`src/rtl/usb_packet_tx_if.sv`:
```
// usb_packet_tx_if: request, payload and line bundle for the packet serializer.
// master = device core side, slave = usb_packet_tx.
interface usb_packet_tx_if;
    logic        checkData;
    logic        sendStart;
    logic [3:0]  sendPid;
    logic        sendHasData;
    logic [6:0]  sendLen;
    logic [7:0]  dataByte;
    logic        dataValid;
    logic        dataReady;
    logic        OE;
    logic        dPlus;
    logic        dMinus;
    logic        busy;
    logic        txDone;
    logic        txError;
    logic [15:0] crcOut;

    modport master (
        output checkData, sendStart, sendPid, sendHasData, sendLen,
        output dataByte, dataValid,
        input  dataReady, OE, dPlus, dMinus, busy, txDone, txError, crcOut
    );

    modport slave (
        input  checkData, sendStart, sendPid, sendHasData, sendLen,
        input  dataByte, dataValid,
        output dataReady, OE, dPlus, dMinus, busy, txDone, txError, crcOut
    );
endinterface

```
`src/rtl/usb_packet_tx.sv`:
```
// usb_packet_tx: full-speed USB packet serializer.
// SYNC, PID, payload and CRC16 with bit stuffing and NRZI, then EOP.
module usb_packet_tx (
    input  logic           useClk,
    input  logic           reset,
    usb_packet_tx_if.slave bus
);
    typedef enum logic [2:0] {IDLE, SYNC, PID, DATA, CRC, EOP} txState_t;

    txState_t    state, stateNext;
    logic [3:0]  pidReg;
    logic        hasData;
    logic [6:0]  lenReg, accCnt, sentCnt;
    logic [7:0]  shiftReg, holdReg, loadVal;
    logic        holdFull;
    logic [2:0]  bitIdx, onesCnt;
    logic [1:0]  eopCnt;
    logic [15:0] crcReg, crcNext, crcFinal, crcOutReg;
    logic        crcHi, abortReg;
    logic        oeReg, dpReg, dmReg, busyReg, doneReg, errReg;
    logic        bitPhase, stuffNow, sendBit, lastBit, eopStep;
    logic        ready, xfer;
    logic        loadEn, takeHold, abort, enterCrc;

    assign bitPhase = (state == SYNC) || (state == PID) ||
                      (state == DATA) || (state == CRC);
    // A due stuff bit is still owed when the last field ends.
    assign stuffNow = bus.checkData && onesCnt == 3'd6 &&
                      (bitPhase || (state == EOP && eopCnt == 2'd0));
    assign sendBit  = bus.checkData && bitPhase && !stuffNow;
    assign lastBit  = sendBit && bitIdx == 3'd7;
    assign eopStep  = bus.checkData && state == EOP && !stuffNow;
    assign ready    = !holdFull && hasData && accCnt < lenReg &&
                      (state == PID || state == DATA);
    assign xfer     = ready && bus.dataValid;
    assign crcNext  = {1'b0, crcReg[15:1]} ^
                      ((crcReg[0] ^ shiftReg[0]) ? 16'hA001 : 16'h0000);
    assign crcFinal = (state == DATA) ? crcNext : crcReg;

    assign bus.dataReady = ready;
    assign bus.OE        = oeReg;
    assign bus.dPlus     = dpReg;
    assign bus.dMinus    = dmReg;
    assign bus.busy      = busyReg;
    assign bus.txDone    = doneReg;
    assign bus.txError   = errReg;
    assign bus.crcOut    = crcOutReg;

    // State register.
    always_ff @(posedge useClk) begin
        if (reset) state <= IDLE;
        else       state <= stateNext;
    end

    // Next state and the byte to load at each byte boundary.
    always_comb begin
        stateNext = state;
        loadEn    = 1'b0;
        loadVal   = 8'h00;
        takeHold  = 1'b0;
        abort     = 1'b0;
        enterCrc  = 1'b0;
        unique case (state)
            IDLE: if (bus.sendStart) stateNext = SYNC;
            SYNC: if (lastBit) begin
                loadEn    = 1'b1;
                loadVal   = {~pidReg, pidReg};
                stateNext = PID;
            end
            PID: if (lastBit) begin
                if (!hasData) begin
                    stateNext = EOP;
                end else if (lenReg == 7'd0) begin
                    loadEn    = 1'b1;
                    loadVal   = ~crcFinal[7:0];
                    enterCrc  = 1'b1;
                    stateNext = CRC;
                end else if (holdFull) begin
                    loadEn    = 1'b1;
                    loadVal   = holdReg;
                    takeHold  = 1'b1;
                    stateNext = DATA;
                end else begin
                    abort     = 1'b1;
                    stateNext = EOP;
                end
            end
            DATA: if (lastBit) begin
                if (sentCnt + 7'd1 == lenReg) begin
                    loadEn    = 1'b1;
                    loadVal   = ~crcFinal[7:0];
                    enterCrc  = 1'b1;
                    stateNext = CRC;
                end else if (holdFull) begin
                    loadEn    = 1'b1;
                    loadVal   = holdReg;
                    takeHold  = 1'b1;
                end else begin
                    abort     = 1'b1;
                    stateNext = EOP;
                end
            end
            CRC: if (lastBit) begin
                if (!crcHi) begin
                    loadEn  = 1'b1;
                    loadVal = ~crcReg[15:8];
                end else begin
                    stateNext = EOP;
                end
            end
            EOP: if (eopStep && eopCnt == 2'd3) stateNext = IDLE;
            default: stateNext = IDLE;
        endcase
    end

    // Packet fields, payload buffering, bit engine and line drivers.
    always_ff @(posedge useClk) begin
        if (reset) begin
            pidReg    <= 4'h0;
            hasData   <= 1'b0;
            lenReg    <= 7'd0;
            accCnt    <= 7'd0;
            sentCnt   <= 7'd0;
            shiftReg  <= 8'h00;
            holdReg   <= 8'h00;
            holdFull  <= 1'b0;
            bitIdx    <= 3'd0;
            onesCnt   <= 3'd0;
            eopCnt    <= 2'd0;
            crcReg    <= 16'hFFFF;
            crcOutReg <= 16'h0000;
            crcHi     <= 1'b0;
            abortReg  <= 1'b0;
            oeReg     <= 1'b0;
            dpReg     <= 1'b1;
            dmReg     <= 1'b0;
            busyReg   <= 1'b0;
            doneReg   <= 1'b0;
            errReg    <= 1'b0;
        end else begin
            doneReg <= 1'b0;
            errReg  <= 1'b0;
            if (state == IDLE && bus.sendStart) begin
                pidReg   <= bus.sendPid;
                hasData  <= bus.sendHasData;
                lenReg   <= bus.sendLen;
                accCnt   <= 7'd0;
                sentCnt  <= 7'd0;
                shiftReg <= 8'h80;
                holdFull <= 1'b0;
                bitIdx   <= 3'd0;
                onesCnt  <= 3'd0;
                eopCnt   <= 2'd0;
                crcReg   <= 16'hFFFF;
                crcHi    <= 1'b0;
                abortReg <= 1'b0;
                busyReg  <= 1'b1;
            end
            if (xfer) begin
                holdReg  <= bus.dataByte;
                holdFull <= 1'b1;
                accCnt   <= accCnt + 7'd1;
            end
            if (takeHold) holdFull <= 1'b0;
            if (stuffNow || (sendBit && !shiftReg[0])) begin
                dpReg <= dmReg;
                dmReg <= dpReg;
            end
            if (stuffNow) begin
                oeReg   <= 1'b1;
                onesCnt <= 3'd0;
            end
            if (sendBit) begin
                oeReg    <= 1'b1;
                onesCnt  <= shiftReg[0] ? onesCnt + 3'd1 : 3'd0;
                shiftReg <= loadEn ? loadVal : {1'b0, shiftReg[7:1]};
                bitIdx   <= bitIdx + 3'd1;
                if (state == DATA) crcReg <= crcNext;
                if (state == DATA && lastBit) sentCnt <= sentCnt + 7'd1;
                if (state == CRC && loadEn) crcHi <= 1'b1;
            end
            if (abort) abortReg <= 1'b1;
            if (enterCrc) crcOutReg <= ~crcFinal;
            if (eopStep) begin
                eopCnt <= eopCnt + 2'd1;
                unique case (eopCnt)
                    2'd0, 2'd1: begin
                        dpReg <= 1'b0;
                        dmReg <= 1'b0;
                    end
                    2'd2: begin
                        dpReg <= 1'b1;
                        dmReg <= 1'b0;
                    end
                    default: begin
                        oeReg   <= 1'b0;
                        busyReg <= 1'b0;
                        doneReg <= !abortReg;
                        errReg  <= abortReg;
                    end
                endcase
            end
        end
    end
endmodule

```
`src/flat_wrapper.sv`:
```
// flat-port wrapper written by rule: the top's interface ports become plain ports
module usb_packet_tx_flat 
  (useClk, reset, bus_checkData, bus_sendStart, bus_sendPid, bus_sendHasData, bus_sendLen, bus_dataByte, bus_dataValid, bus_dataReady, bus_OE, bus_dPlus, bus_dMinus, bus_busy, bus_txDone, bus_txError, bus_crcOut);
  usb_packet_tx_if bus_i ();
  input  logic useClk;
  input  logic reset;
  input wire logic [$bits(bus_i.checkData)-1:0] bus_checkData;
  input wire logic [$bits(bus_i.sendStart)-1:0] bus_sendStart;
  input wire logic [$bits(bus_i.sendPid)-1:0] bus_sendPid;
  input wire logic [$bits(bus_i.sendHasData)-1:0] bus_sendHasData;
  input wire logic [$bits(bus_i.sendLen)-1:0] bus_sendLen;
  input wire logic [$bits(bus_i.dataByte)-1:0] bus_dataByte;
  input wire logic [$bits(bus_i.dataValid)-1:0] bus_dataValid;
  output wire logic [$bits(bus_i.dataReady)-1:0] bus_dataReady;
  output wire logic [$bits(bus_i.OE)-1:0] bus_OE;
  output wire logic [$bits(bus_i.dPlus)-1:0] bus_dPlus;
  output wire logic [$bits(bus_i.dMinus)-1:0] bus_dMinus;
  output wire logic [$bits(bus_i.busy)-1:0] bus_busy;
  output wire logic [$bits(bus_i.txDone)-1:0] bus_txDone;
  output wire logic [$bits(bus_i.txError)-1:0] bus_txError;
  output wire logic [$bits(bus_i.crcOut)-1:0] bus_crcOut;
  assign bus_i.checkData = bus_checkData;
  assign bus_i.sendStart = bus_sendStart;
  assign bus_i.sendPid = bus_sendPid;
  assign bus_i.sendHasData = bus_sendHasData;
  assign bus_i.sendLen = bus_sendLen;
  assign bus_i.dataByte = bus_dataByte;
  assign bus_i.dataValid = bus_dataValid;
  assign bus_dataReady = bus_i.dataReady;
  assign bus_OE = bus_i.OE;
  assign bus_dPlus = bus_i.dPlus;
  assign bus_dMinus = bus_i.dMinus;
  assign bus_busy = bus_i.busy;
  assign bus_txDone = bus_i.txDone;
  assign bus_txError = bus_i.txError;
  assign bus_crcOut = bus_i.crcOut;
  usb_packet_tx u_core (.useClk(useClk), .reset(reset), .bus(bus_i));
endmodule
```
`config.mk`:
```
export PLATFORM = ihp-sg13g2
export DESIGN_NAME = usb_packet_tx_flat
export DESIGN_NICKNAME = d
export VERILOG_FILES = /design/src/rtl/usb_packet_tx_if.sv /design/src/rtl/usb_packet_tx.sv /design/src/flat_wrapper.sv
export SDC_FILE = /design/constraint.sdc
export NUM_CORES = 1
export LEC_CHECK = 0
export BUFFER_PORTS_ARGS = -buffer_cell sg13g2_buf_1
export CAP_MARGIN = 20
export CORE_UTILIZATION = 36
export CTS_BUF_LIST = sg13g2_buf_8
export DETAILED_ROUTE_END_ITERATION = 10
export GPL_TIMING_DRIVEN = 0
export MAX_ROUTING_LAYER = Metal4
export PLACE_DENSITY = 0.62
export SETUP_SLACK_MARGIN = 0.02
export SLEW_MARGIN = 20
export SYNTH_ARGS = -nofsm -noshare
export SYNTH_HDL_FRONTEND = slang
export SYNTH_SLANG_ARGS = --single-unit
```
`constraint.sdc`:
```
create_clock -name useClk -period 1.65 [get_ports useClk]
set_input_delay 0.33 -clock useClk [delete_from_list [all_inputs] [get_ports useClk]]
set_output_delay 0.33 -clock useClk [all_outputs]
set_load 0.005 [all_outputs]
```
`ihp-sg13g2_excerpts/config.mk`:
```
# From ihp-sg13g2/config.mk (excerpt)
# The design's config.mk overrides what is set with ?=.
export DONT_USE_CELLS += \
sg13g2_lgcp_1 \
sg13g2_sighold \
sg13g2_slgcp_1 \
sg13g2_dfrbp_2
export MIN_ROUTING_LAYER    ?= Metal2
export MAX_ROUTING_LAYER    ?= Metal5
```
`ihp-sg13g2_excerpts/tech.lef`:
```
# From ihp-sg13g2/lef/sg13g2_tech.lef (excerpt)
LAYER Metal2
  TYPE ROUTING ;
  DIRECTION VERTICAL ;
  PITCH 0.48 ;
  WIDTH 0.20 ;
END Metal2
LAYER Metal3
  TYPE ROUTING ;
  DIRECTION HORIZONTAL ;
  PITCH 0.42 ;
  WIDTH 0.20 ;
END Metal3
LAYER Metal4
  TYPE ROUTING ;
  DIRECTION VERTICAL ;
  PITCH 0.48 ;
  WIDTH 0.20 ;
END Metal4
LAYER Metal5
  TYPE ROUTING ;
  DIRECTION HORIZONTAL ;
  PITCH 0.42 ;
  WIDTH 0.20 ;
END Metal5
# From ihp-sg13g2/lef/sg13g2_stdcell.lef (excerpt)
SITE CoreSite
  CLASS CORE ;
  SIZE 0.48 BY 3.78 ;
END CoreSite
```
`ihp-sg13g2_excerpts/setRC.tcl`:
```
# From ihp-sg13g2/setRC.tcl (excerpt)
# Resistance in kohm and capacitance in pF, per um of wire. Final timing uses extracted values instead.
set_layer_rc -layer Metal2 -resistance 2.53519E-03 -capacitance 1.69121E-04
set_layer_rc -layer Metal3 -resistance 1.54329E-03 -capacitance 1.82832E-04
set_layer_rc -layer Metal4 -resistance 6.31424E-04 -capacitance 1.66454E-04
set_layer_rc -layer Metal5 -resistance 6.84051E-04 -capacitance 8.57431E-05
set_wire_rc -signal -resistance 2.07259E-03 -capacitance 1.73072E-04
set_wire_rc -clock -resistance 2.48603E-03 -capacitance 1.44812E-04
```
`ihp-sg13g2_excerpts/cells.lib`:
```
/* An excerpt, not the whole library; the values are those that the flow read. It holds, for a
   selection of cell families, the type with the most total area after synthesis of run 1. It also
   covers part of the worst setup path after synthesis of run 1. Some of that path's arcs have their
   delay table, with only the index points near the path's slews and loads. Where several tables fit
   an arc's edges, the slowest sets its delay; tables that set no delay on this path are left out.
   Everything else is left out. */
/* ihp-sg13g2/lib/sg13g2_stdcell_typ_1p20V_25C.lib */
library (sg13g2_stdcell_typ_1p20V_25C) {
  delay_model : table_lookup;
  capacitive_load_unit (1,pf);
  leakage_power_unit : "1pW";
  time_unit : "1ns";
  voltage_unit : "1V";
  nom_temperature : 25;
  nom_voltage : 1.2;
  operating_conditions (sg13g2_stdcell_typ_1p20V_25C) {
    process : 1;
    temperature : 25;
    voltage : 1.2;
  }
  lu_table_template (TIMING_DELAY_7x7ds1) {
    variable_1 : input_net_transition;
    variable_2 : total_output_net_capacitance;
  }
  cell (sg13g2_a21oi_1) {
    area : 9.072;
    cell_leakage_power : 114.477;
    pin (Y) {
      direction : "output";
      function : "!((A1*A2)+B1)";
    }
    pin (A1) {
      direction : "input";
      capacitance : 0.00301392;
    }
    pin (A2) {
      direction : "input";
      capacitance : 0.00304949;
    }
    pin (B1) {
      direction : "input";
      capacitance : 0.00287829;
    }
  }
  cell (sg13g2_and2_1) {
    area : 9.072;
    pin (X) {
      direction : "output";
      function : "(A*B)";
      timing () {
        related_pin : "B";
        timing_sense : positive_unate;
        timing_type : combinational;
        cell_rise (TIMING_DELAY_7x7ds1) {
          index_1 ("0.0186, 0.0966, 0.174");
          index_2 ("0.001, 0.0234");
          values ( \
            "0.0708644, 0.139707", \
            "0.101782, 0.171414", \
            "0.12286, 0.19369" \
          );
        }
        cell_fall (TIMING_DELAY_7x7ds1) {
          index_1 ("0.0186, 0.0966");
          index_2 ("0.001, 0.0234");
          values ( \
            "0.0614448, 0.117965", \
            "0.0973659, 0.155017" \
          );
        }
      }
    }
    pin (A) {
      direction : "input";
      capacitance : 0.00254256;
    }
    pin (B) {
      direction : "input";
      capacitance : 0.00253612;
    }
  }
  cell (sg13g2_buf_8) {
    area : 23.5872;
    pin (X) {
      direction : "output";
      function : "A";
      timing () {
        related_pin : "A";
        timing_sense : positive_unate;
        timing_type : combinational;
        cell_rise (TIMING_DELAY_7x7ds1) {
          index_1 ("0.0186, 0.0966");
          index_2 ("0.001, 0.1872");
          values ( \
            "0.0558704, 0.128711", \
            "0.0936785, 0.167695" \
          );
        }
      }
    }
    pin (A) {
      direction : "input";
      capacitance : 0.00856578;
    }
  }
  cell (sg13g2_dfrbpq_1) {
    area : 48.9888;
    cell_leakage_power : 510.516;
    pin (Q) {
      direction : "output";
      function : "IQ";
    }
    pin (CLK) {
      direction : "input";
      capacitance : 0.00276968;
    }
    pin (D) {
      direction : "input";
      capacitance : 0.00141962;
    }
    pin (RESET_B) {
      direction : "input";
      capacitance : 0.00508666;
    }
    ff (IQ,IQN) {
      clear : "RESET_B'";
      clocked_on : "CLK";
      next_state : "D";
    }
  }
  cell (sg13g2_mux2_1) {
    area : 18.144;
    cell_leakage_power : 246.339;
    pin (X) {
      direction : "output";
      function : "(!S*A0)+(S*A1)";
      timing () {
        related_pin : "S";
        timing_sense : negative_unate;
        timing_type : combinational;
        when : "(A0 * !A1)";
        cell_fall (TIMING_DELAY_7x7ds1) {
          index_1 ("0.0186, 0.0966, 0.174");
          index_2 ("0.001, 0.0234");
          values ( \
            "0.138607, 0.204684", \
            "0.171992, 0.237997", \
            "0.193266, 0.259153" \
          );
        }
      }
    }
    pin (A0) {
      direction : "input";
      capacitance : 0.00278055;
    }
    pin (A1) {
      direction : "input";
      capacitance : 0.00288461;
    }
    pin (S) {
      direction : "input";
      capacitance : 0.00505031;
    }
  }
  cell (sg13g2_nand2_1) {
    area : 7.2576;
    cell_leakage_power : 81.2456;
    pin (Y) {
      direction : "output";
      function : "!(A*B)";
      timing () {
        related_pin : "B";
        timing_sense : negative_unate;
        timing_type : combinational;
        cell_fall (TIMING_DELAY_7x7ds1) {
          index_1 ("0.0186, 0.0966");
          index_2 ("0.001, 0.0234");
          values ( \
            "0.0350609, 0.128175", \
            "0.0596944, 0.16506" \
          );
        }
      }
    }
    pin (A) {
      direction : "input";
      capacitance : 0.00288593;
    }
    pin (B) {
      direction : "input";
      capacitance : 0.00297812;
    }
  }
  cell (sg13g2_nor3_1) {
    area : 9.072;
    pin (Y) {
      direction : "output";
      function : "!(A+B+C)";
      timing () {
        related_pin : "C";
        timing_sense : negative_unate;
        timing_type : combinational;
        cell_rise (TIMING_DELAY_7x7ds1) {
          index_1 ("0.0186, 0.0966");
          index_2 ("0.001, 0.0234");
          values ( \
            "0.05497, 0.255903", \
            "0.079928, 0.28532" \
          );
        }
      }
    }
    pin (A) {
      direction : "input";
      capacitance : 0.00301098;
    }
    pin (B) {
      direction : "input";
      capacitance : 0.00302226;
    }
    pin (C) {
      direction : "input";
      capacitance : 0.00289876;
    }
  }
  cell (sg13g2_o21ai_1) {
    area : 9.072;
    cell_leakage_power : 126.64;
    pin (Y) {
      direction : "output";
      function : "!((A1+A2)*B1)";
    }
    pin (A1) {
      direction : "input";
      capacitance : 0.00337155;
    }
    pin (A2) {
      direction : "input";
      capacitance : 0.0033406;
    }
    pin (B1) {
      direction : "input";
      capacitance : 0.00320963;
    }
  }
}
```
The excerpt's cells in the synthesized netlist of run 1.
Cells by type: dfrbpq_1 (count 94, total area 4604.9 um^2); mux2_1 (count 32, total area 580.6 um^2); o21ai_1 (count 61, total area 553.4 um^2); nand2_1 (count 76, total area 551.6 um^2); a21oi_1 (count 58, total area 526.2 um^2); and2_1 (count 43, total area 390.1 um^2); nor3_1 (count 26, total area 235.9 um^2); buf_8 (count 6, total area 141.5 um^2); other types (25) (count 324, total area 3158.4 um^2); all cells (count 720, total area 10742.6 um^2).

Slew, load and delay along the worst setup path after synthesis of run 1. No wires, ideal clock.

Path kind: input-to-reg. Arrival at the input port: 0.3300 ns.

Arcs: buf_8 (arc A to X, transitions rise to rise, input slew 0.0000 ns, load 0.0223 pF, arc delay 0.0551 ns); and4_1 (arc D to X, transitions rise to rise, input slew 0.0238 ns, load 0.0082 pF, arc delay 0.1683 ns); and2_1 (arc B to X, transitions rise to rise, input slew 0.0592 ns, load 0.0087 pF, arc delay 0.1108 ns); buf_8 (arc A to X, transitions rise to rise, input slew 0.0501 ns, load 0.0183 pF, arc delay 0.0780 ns); nand2_1 (arc B to Y, transitions rise to fall, input slew 0.0242 ns, load 0.0085 pF, arc delay 0.0683 ns); nor3_1 (arc C to Y, transitions fall to rise, input slew 0.0709 ns, load 0.0023 pF, arc delay 0.0833 ns); nand2b_1 (arc A_N to Y, transitions rise to rise, input slew 0.0766 ns, load 0.0087 pF, arc delay 0.0996 ns); buf_8 (arc A to X, transitions rise to rise, input slew 0.0606 ns, load 0.0393 pF, arc delay 0.0913 ns); buf_8 (arc A to X, transitions rise to rise, input slew 0.0346 ns, load 0.0510 pF, arc delay 0.0832 ns); mux2_1 (arc S to X, transitions rise to fall, input slew 0.0391 ns, load 0.0025 pF, arc delay 0.1518 ns); and2_1 (arc B to X, transitions fall to fall, input slew 0.0344 ns, load 0.0014 pF, arc delay 0.0698 ns).

Arrival: 1.3895 ns. Required time: 1.5329 ns. Path slack: 0.1433 ns.

==> metrics.txt, run 1 <==
Req. time, crit path=1.75 ns; vias in the first global route=5637; MaxCap Viol Count=0; Synth top area share=0.429; number of placed instances, taps included=901; Fmax=618 MHz; Netlist cell types=33; GRT overflow=0; Synth Instances=720; final count of negative-setup-slack endpoints=0; critical path class=reg2reg; crit path launch type=flip-flop; PwrDens=364 nW/um^2; TritonCTS clock tree=built; Vias/cell=5.96; Clock transition at path regs=0.03 ns; Yosys Warn Count=1; top cells by area, synth=dfrbpq_1 43%, mux2_1 5.4%, o21ai_1 5.2%; status=complete, but fails checks; CP max FO=8; CTS Buffer Depth=2; fin worst setup slack=0.0331 ns; FF+latch count, synth=94; relative slew slack=0.871; Tapcells=0; crit end category=flip-flop; initial detailed-routing violation count=386; Chip Height=208 um; Max rail drop VDD=3.62 mV; failing checks=fanout limit; final WL=25.7 mm; post-placement worst setup slack=-0.439 ns; final instance area=13300 um^2; I/O Buffers=45; Synth area leader=dfrbpq_1; Fin Setup TNS=0 ns; H-tree Lvls=4; Clk Latency, worst-skew pair=0.24 ns; Post-route DRC=0; Total Power=4.83 mW; initial antenna violation count=0; Slew @ Worst Pin=0.323 ns; Initial Utilization=0.367; max-fanout violation count=1; r2r setup slk=0.03 ns; CP arrival=1.71 ns; core area=29300 um^2; filler instances=1834; vias=5701; first-pass GRT wire length=38.5 mm; Leak=1060 nW; CTS Buf Count=17; Layout area overhead=23.6%; commonest cells after routing, fill and taps aside=120 x buf_1, 94 x tiehi, 85 x dfrbpq_1, 75 x nand2_1, 64 x nor2_1; GPL Wtd Cong=0.588; min-delay worst type=in2reg; fin crit share=0.980; max-slew violation count=0; Total Routing Usage GR=0.111; NumNets Final=982; Worst Skew=0.00460 ns; post-route ant nets=0; Finished Core Util=0.453; die span in x=208 um; cts-stage hold buffer count=0; Final Critical Period=1.62 ns; Synth Cell Area=10700 um^2; Top-Level Pins=48; CTS Root Cell=buf_8; most common cell after layout, fill and taps aside=buf_1; routed len/inst=26.9 um; worst hold margin=0.259 ns; pin count of the biggest net entering global routing=17; dpl hpwl=19.6 mm; final hold violations=0; Diodes inserted=0; clock sinks=94; DIE AREA=43200 um^2; RSZ-0062 raised after global routing=true; DRT Pass-1 Iters=5; Layout Cells excl Fill=957; sequential-to-total area share from yosys stat=0.429; fraction of layout cells with a size suffix above 1=0.129; post-synthesis average cell area=14.9 um^2; Area after DPL=12100 um^2; Rows=45
kinds of logic (layout without fill, tap and decap cells):
family,Yosys count,in the layout,share of synthesized area
simple gates,333,333,0.276
flops,94,94,0.429
compound gates,161,161,0.152
buf+inv,88,232,0.0741
other cells,1,94,0.000676
mux,32,32,0.0540
xor+xnor,11,11,0.0149
state kept, by name, indices dropped and copies added (netlist names), 2 cells and up:
register and count:
u_core.shiftReg 8, u_core.bus.crcOut 16, u_core.crcReg 16, u_core.bitIdx 3, u_core.holdReg 8, u_core.state 3, u_core.lenReg 7, u_core.pidReg 4
u_core.accCnt 7, u_core.eopCnt 2, u_core.onesCnt 3, u_core.sentCnt 7
worst max-delay path, stage by stage (launching register included):
cell	delay [ns]
dfrbpq_1	0.19
buf_4	0.10
buf_2	0.12
nand3b_1	0.16
buf_4	0.12
nor2_2	0.13
buf_2	0.15
buf_2	0.15
nand3_1	0.11
and3_1	0.11
a221oi_1	0.13
power by group:
group          internal [mW]  switching, mW  total [mW]
Sequential              3.07         0.0244        3.10
Combinational          0.153          0.239       0.392
Clock                  0.754          0.585        1.34
Total                   3.98          0.849        4.83
cells in the mapped netlist:
library cell and number:
tiehi 1, a221oi_1 21, or3_1 2, a21oi_2 1
inv_1 22, nor4_1 8, nand3_1 21, nor2_1 69
a22oi_1 12, and3_1 7, or4_1 9, buf_4 11
nor3_1 26, and3_2 2, a21o_1 8, nand2_1 76
or2_1 12, nor2b_1 16, and4_1 6, nand4_1 10
nand2b_1 13, xor2_1 4, dfrbpq_1 94, o21ai_1 61
nand3b_1 12, xnor2_1 7, buf_2 11, and2_1 43
nor3_2 1, mux2_1 32, buf_1 38, buf_8 6
a21oi_1 58
layer usage:
layer   track usage  wire length [um]
Metal3        0.128             11300
Metal4      0.00103              1320
Metal5            -                 0
Metal2        0.198             13100
path summary, 6_finish.rpt:
path | cells after the start | end | from
max | 10 | u_core.shiftReg[5] | u_core.state[1]
min | 3 | u_core.pidReg[2] | bus_sendPid[2]
max reg2reg | 10 | u_core.shiftReg[5] | u_core.state[1]
min reg2reg | 2 | u_core.shiftReg[1] | u_core.shiftReg[2]
final cells by class:
cell class / instances / area (um^2) / area share
multi-input cells: 537 / 5450 / 0.411
flip-flops and latches: 94 / 4620 / 0.348
repair buffers: 131 / 1300 / 0.0980
plain buffers: 60 / 686 / 0.0517
tie cells: 94 / 682 / 0.0514
clock buffers: 17 / 401 / 0.0302
inverters: 22 / 122 / 0.00916
clock inverters: 2 / 10.9 / 0.000820
repair_timing:
action	CTS	global route
resized for setup	38	71
endpoints found under the hold margin	0	0
pin swaps	13	36
setup endpoints to repair	58	61
setup buffers	19	24
Note: power is estimated with default switching activity, not from simulation.
==> inputs of run 2 (changes only) <==
REMOVE_ABC_BUFFERS = 1   (was unset)
==> run 2 against run 1 <==
  * Clock power about the same
  * Clock skew increased by 0.0064 ns
  * Die area unchanged
  * Design area decreased by 3.3%
  * Critical path depth increased by 2
  * Cell count decreased by 2.2%
  * Via count decreased by 1.1%
  * Sequential cell count unchanged
  * The run still ends with fanout limit unresolved
  * Clock-buffer cell count unchanged
==> metrics.txt, run 2 (synthesized netlist as in run 1, its figures left out) <==
crit end category=flip-flop; Tapcells=0; Top-Level Pins=48; final WL=24.2 mm; Total Power=4.78 mW; first-pass GRT wire length=37.4 mm; CTS Root Cell=buf_8; dpl hpwl=17.8 mm; Setup crit end=u_core.holdFull; DIE AREA=43200 um^2; post-route ant nets=0; fraction of layout cells with a size suffix above 1=0.0983; vias in the first global route=5627; crit path from=u_core.sentCnt[1]; relative slew slack=0.880; most common cell after layout, fill and taps aside=buf_1; PwrDens=372 nW/um^2; GPL Wtd Cong=0.584; CP arrival=1.64 ns; Fmax=639 MHz; NumNets Final=961; pin count of the biggest net entering global routing=17; vias=5638; clock sinks=94; MaxCap Viol Count=0; worst r2r src=u_core.sentCnt[1]; final hold violations=0; Req. time, crit path=1.73 ns; initial detailed-routing violation count=414; Final Critical Period=1.56 ns; CTS Buffer Depth=2; routed len/inst=25.8 um; Fin Setup TNS=0 ns; min-delay worst type=in2reg; RSZ-0062 raised after global routing=true; Layout area overhead=19.4%; Chip Height=208 um; critical path class=reg2reg; fin crit share=0.948; Max rail drop VDD=6.49 mV; Metal2 Wirelength=12.3 mm; status=complete, but fails checks; Slew @ Worst Pin=0.300 ns; die span in x=208 um; Leak=1080 nW; Vias/cell=6.02; DR WL Metal4=1.07 mm; GRT overflow=0; cells on worst reg2reg path=12; DRT Pass-1 Iters=4; Diodes inserted=0; CTS Buf Count=17; CP max FO=7; r2r setup slk=0.09 ns; crit path launch type=flip-flop; Worst Skew=0.0110 ns; core area=29300 um^2; Rows=45; TritonCTS clock tree=built; Critical R2R Capture=u_core.holdFull; commonest cells after routing, fill and taps aside=126 x buf_1, 94 x tiehi, 87 x dfrbpq_1, 74 x nand2_1, 66 x nor2_1; max-fanout violation count=1; Post-route DRC=0; max-slew violation count=0; initial antenna violation count=0; Total Routing Usage GR=0.104; filler instances=1834; Metal3 WL=10.8 mm; Clk Latency, worst-skew pair=0.24 ns; Initial Utilization=0.367; H-tree Lvls=4; I/O Buffers=47; final count of negative-setup-slack endpoints=0; Clock transition at path regs=0.03 ns; failing checks=fanout limit
[run 2: cell count changes in the layout (fill, tap and decap cells not counted), moves of 3 or more]
cell and change:
buf_1 +6, buf_2 -14, and2_2 +3, buf_8 -6
buf_4 -4, and2_1 -3, buf_16 -3
[run 2: stage by stage]
stage / instance area (um^2) / cells / worst slack [ns] / hold slack [ns] / utilization
2_1_floorplan: 10700 / 747 / -0.450 / 0.250 / -
3_3_place_gp: 11100 / 794 / -1.59 / 0.289 / 0.378
3_5_place_dp: 11600 / 862 / -0.548 / 0.294 / 0.395
4_1_cts: 12400 / 908 / 0.0219 / 0.244 / 0.423
5_1_grt: 12800 / 936 / -0.0361 / 0.221 / 0.438
6_report: 12800 / 936 / 0.0852 / 0.261 / 0.438
[run 2: worst min-delay path by stage]
stage / start / endpoint / cells after the start
6_report: bus_sendPid[0] / u_core.pidReg[0] / 3
5_1_grt: bus_sendPid[1] / u_core.pidReg[1] / 3
4_1_cts: bus_sendPid[0] / u_core.pidReg[0] / 3
3_5_place_dp: u_core.abortReg / u_core.bus.txDone / 1
3_3_place_gp: u_core.shiftReg[3] / u_core.shiftReg[2] / 2
2_1_floorplan: u_core.abortReg / u_core.bus.txDone / 1
[run 2: cell type report]
cell class	instances	area [um^2]	area share
inverter	22	120	0.00933
clock buffer	17	401	0.0313
sequential	94	4620	0.360
clock inverter	2	10.9	0.000848
timing repair buffer	170	1570	0.122
tie	94	682	0.0532
multi-input combinational	537	5430	0.423
[run 2: layer usage]
layer | part of all wire | vias up | global-route usage
Metal1 | - | 2912 | -
Metal2 | 0.51 | 2557 | 0.183
Metal4 | 0.044 | 0 | 0.000719
Metal5 | 0 | - | -
Metal3 | 0.45 | 169 | 0.124
[run 2: where the power goes]
group | switching (mW) | internal, mW
logic | 0.221 | 0.125
clock network | 0.575 | 0.754
registers | 0.0267 | 3.07
total | 0.823 | 3.95
[run 2: repair_timing]
action                                  in CTS  in global routing
pin swaps                                   11                 18
gates resized for setup                     56                 41
cloned                                       0                  0
endpoints found under the setup margin      91                 70
hold buffers                                 0                  0
setup buffers                               32                 28
[run 2: worst max-delay path, cell delays in order (launching register included)]
cell,delay [ns]
dfrbpq_2,0.20
buf_8,0.08
nand3_1,0.13
buf_2,0.12
a21oi_2,0.06
a21o_1,0.16
buf_1,0.09
nand3_1,0.10
buf_4,0.11
buf_2,0.09
nand2_1,0.04
o21ai_1,0.05
a221oi_1,0.18
==> inputs of run 3 (changes only) <==
CELL_PAD_IN_SITES_DETAIL_PLACEMENT = 0   (was unset)
CELL_PAD_IN_SITES_GLOBAL_PLACEMENT = 1   (was unset)
CORE_MARGIN = 22   (was unset)
PLACE_DENSITY = 0.75   (was 0.62)
clock period = 1.31 ns   (was 1.65 ns; I/O delays follow)
==> run 3 against run 2 <==
  * The flow finishes with violations (fanout limit, setup timing)
  * Sequential share of layout area shrank 3.8 points
  * Via count grew 6.7%
  * Clock skew grew 0.0028 ns
  * Critical path type unchanged
  * Critical endpoint is now u_core.shiftReg[4]
  * Largest cell class unchanged
==> metrics.txt, run 3 (synthesized netlist as in run 1, its figures left out) <==
status=complete, but fails checks; failing checks=fanout limit, setup timing; commonest cells after routing, fill and taps aside=174 x buf_1, 94 x tiehi, 81 x dfrbpq_1, 66 x nand2_1, 61 x o21ai_1; Top delay family on crit path=simple AND/OR/NAND/NOR gates; Fin Setup TNS=-9.76 ns; Metal3 WL=11.5 mm; vias=6016; Final Critical Period=1.56 ns; PwrDens=427 nW/um^2; cts-stage hold buffer count=0; max incr delay on CP=0.22 ns; I/O Buffers=47; fraction of layout cells with a size suffix above 1=0.180; min-delay worst type=in2reg; vias in the first global route=5860; post-route ant nets=0; H-tree Lvls=4; MaxCap Viol Count=0; routed len/inst=26.1 um; Tapcells=0; Metal2 Wirelength=13.9 mm; Chip Height=217 um; fin crit share=1.19; die span in x=217 um; GRT overflow=0; first-pass GRT wire length=40.0 mm; fin worst setup slack=-0.248 ns; CTS Root Cell=buf_8; Critical path buffers and inverters=3; initial detailed-routing violation count=405; crit path launch type=flip-flop; Top-Level Pins=48; Total Power=6.15 mW; Max rail drop VDD=21.2 mV; Clock transition at path regs=0.04 ns; crit path cell chain=buf_8 -> nor2b_2 -> and2_2 -> buf_8 -> nand3_1 -> o21ai_1 -> buf_2 -> nand2_2 -> and3_1 -> a221oi_1; core area=29300 um^2; final WL=26.6 mm; Diodes inserted=0; slowest CP cell=dfrbpq_2; top routing layer in use=Metal4; relative slew slack=0.897; DR WL Metal4=1.18 mm; Leak=1020 nW; pin count of the biggest net entering global routing=17; Clk Latency, worst-skew pair=0.25 ns; Worst Skew=0.0139 ns; Layout area overhead=34.0%; Post-route DRC=0; DRT Pass-1 Iters=4; initial antenna violation count=0; clock sinks=94; GPL Wtd Cong=0.613; Fmax=642 MHz; dpl hpwl=18.0 mm; CTS Buffer Depth=2; Initial Utilization=0.367; Rows=45; Slew @ Worst Pin=0.257 ns; cell mode on critical path=buf_8; final count of negative-setup-slack endpoints=73; CP max FO=5; CP arrival=1.65 ns; Total Routing Usage GR=0.102; worst hold margin=0.190 ns; TritonCTS clock tree=built; RSZ-0062 raised after global routing=true; max-fanout violation count=1; max-slew violation count=0; crit end category=flip-flop; CTS Buf Count=17; Req. time, crit path=1.40 ns; final hold violations=0; critical path class=reg2reg; Vias/cell=5.91; DIE AREA=47000 um^2; NumNets Final=1043; most common cell after layout, fill and taps aside=buf_1; filler instances=1729
[run 3: cell count changes in the layout (fill, tap and decap cells not counted), sizes merged]
cell / previous run / this run
buf: 187 / 269
[run 3: worst paths after layout]
kind,end,cells after the start,from,slack (ns)
setup / recovery,u_core.shiftReg[4],10,u_core.state[1],-0.25
hold / removal,u_core.pidReg[3],3,bus_sendPid[3],0.19
setup reg to reg,u_core.shiftReg[4],10,u_core.state[1],-0.25
hold reg to reg,u_core.bus.txDone,1,u_core.abortReg,0.30
[run 3: through the flow]
step / utilization / instances / setup WS [ns] / instance area (um^2)
final: 0.491 / 1018 / -0.248 / 14400
after global routing: 0.491 / 1018 / -0.339 / 14400
after CTS: 0.458 / 965 / -0.160 / 13400
after detailed placement: 0.395 / 862 / -0.892 / 11600
after global placement: 0.378 / 794 / -2.00 / 11100
after floorplan: - / 747 / -0.790 / 10700
[run 3: tightest hold or removal path, delay by kind of cell]
family	cells	cell delay, ns
buf+inv	1	0.05
compound gates	1	0.05
simple gates	1	0.03
[run 3: what timing repair did]
item	4_1_cts	5_1_grt
resized for setup	150	84
endpoints found under the setup margin	95	92
pin swaps	42	43
setup buffers	91	60
[run 3: cell type report]
cell class | count | area (um^2) | share of cell area
clock buffers | 17 | 401 | 0.0278
clock inverters | 2 | 10.9 | 0.000756
inverters | 22 | 132 | 0.00920
multi-input cells | 537 | 5660 | 0.393
flip-flops and latches | 94 | 4630 | 0.321
tie cells | 94 | 682 | 0.0474
repair buffers | 252 | 2880 | 0.200
[run 3: where the power goes]
group | total (mW) | internal [mW] | switching, mW
Clock | 1.70 | 0.950 | 0.748
Combinational | 0.541 | 0.233 | 0.308
Sequential | 3.91 | 3.87 | 0.0352
Total | 6.15 | 5.06 | 1.09
[run 3: metal layers]
layer	track usage	up-vias
Metal5	-	-
Metal4	0.00187	0
Metal3	0.115	211
Metal2	0.186	2724
Metal1	-	3081
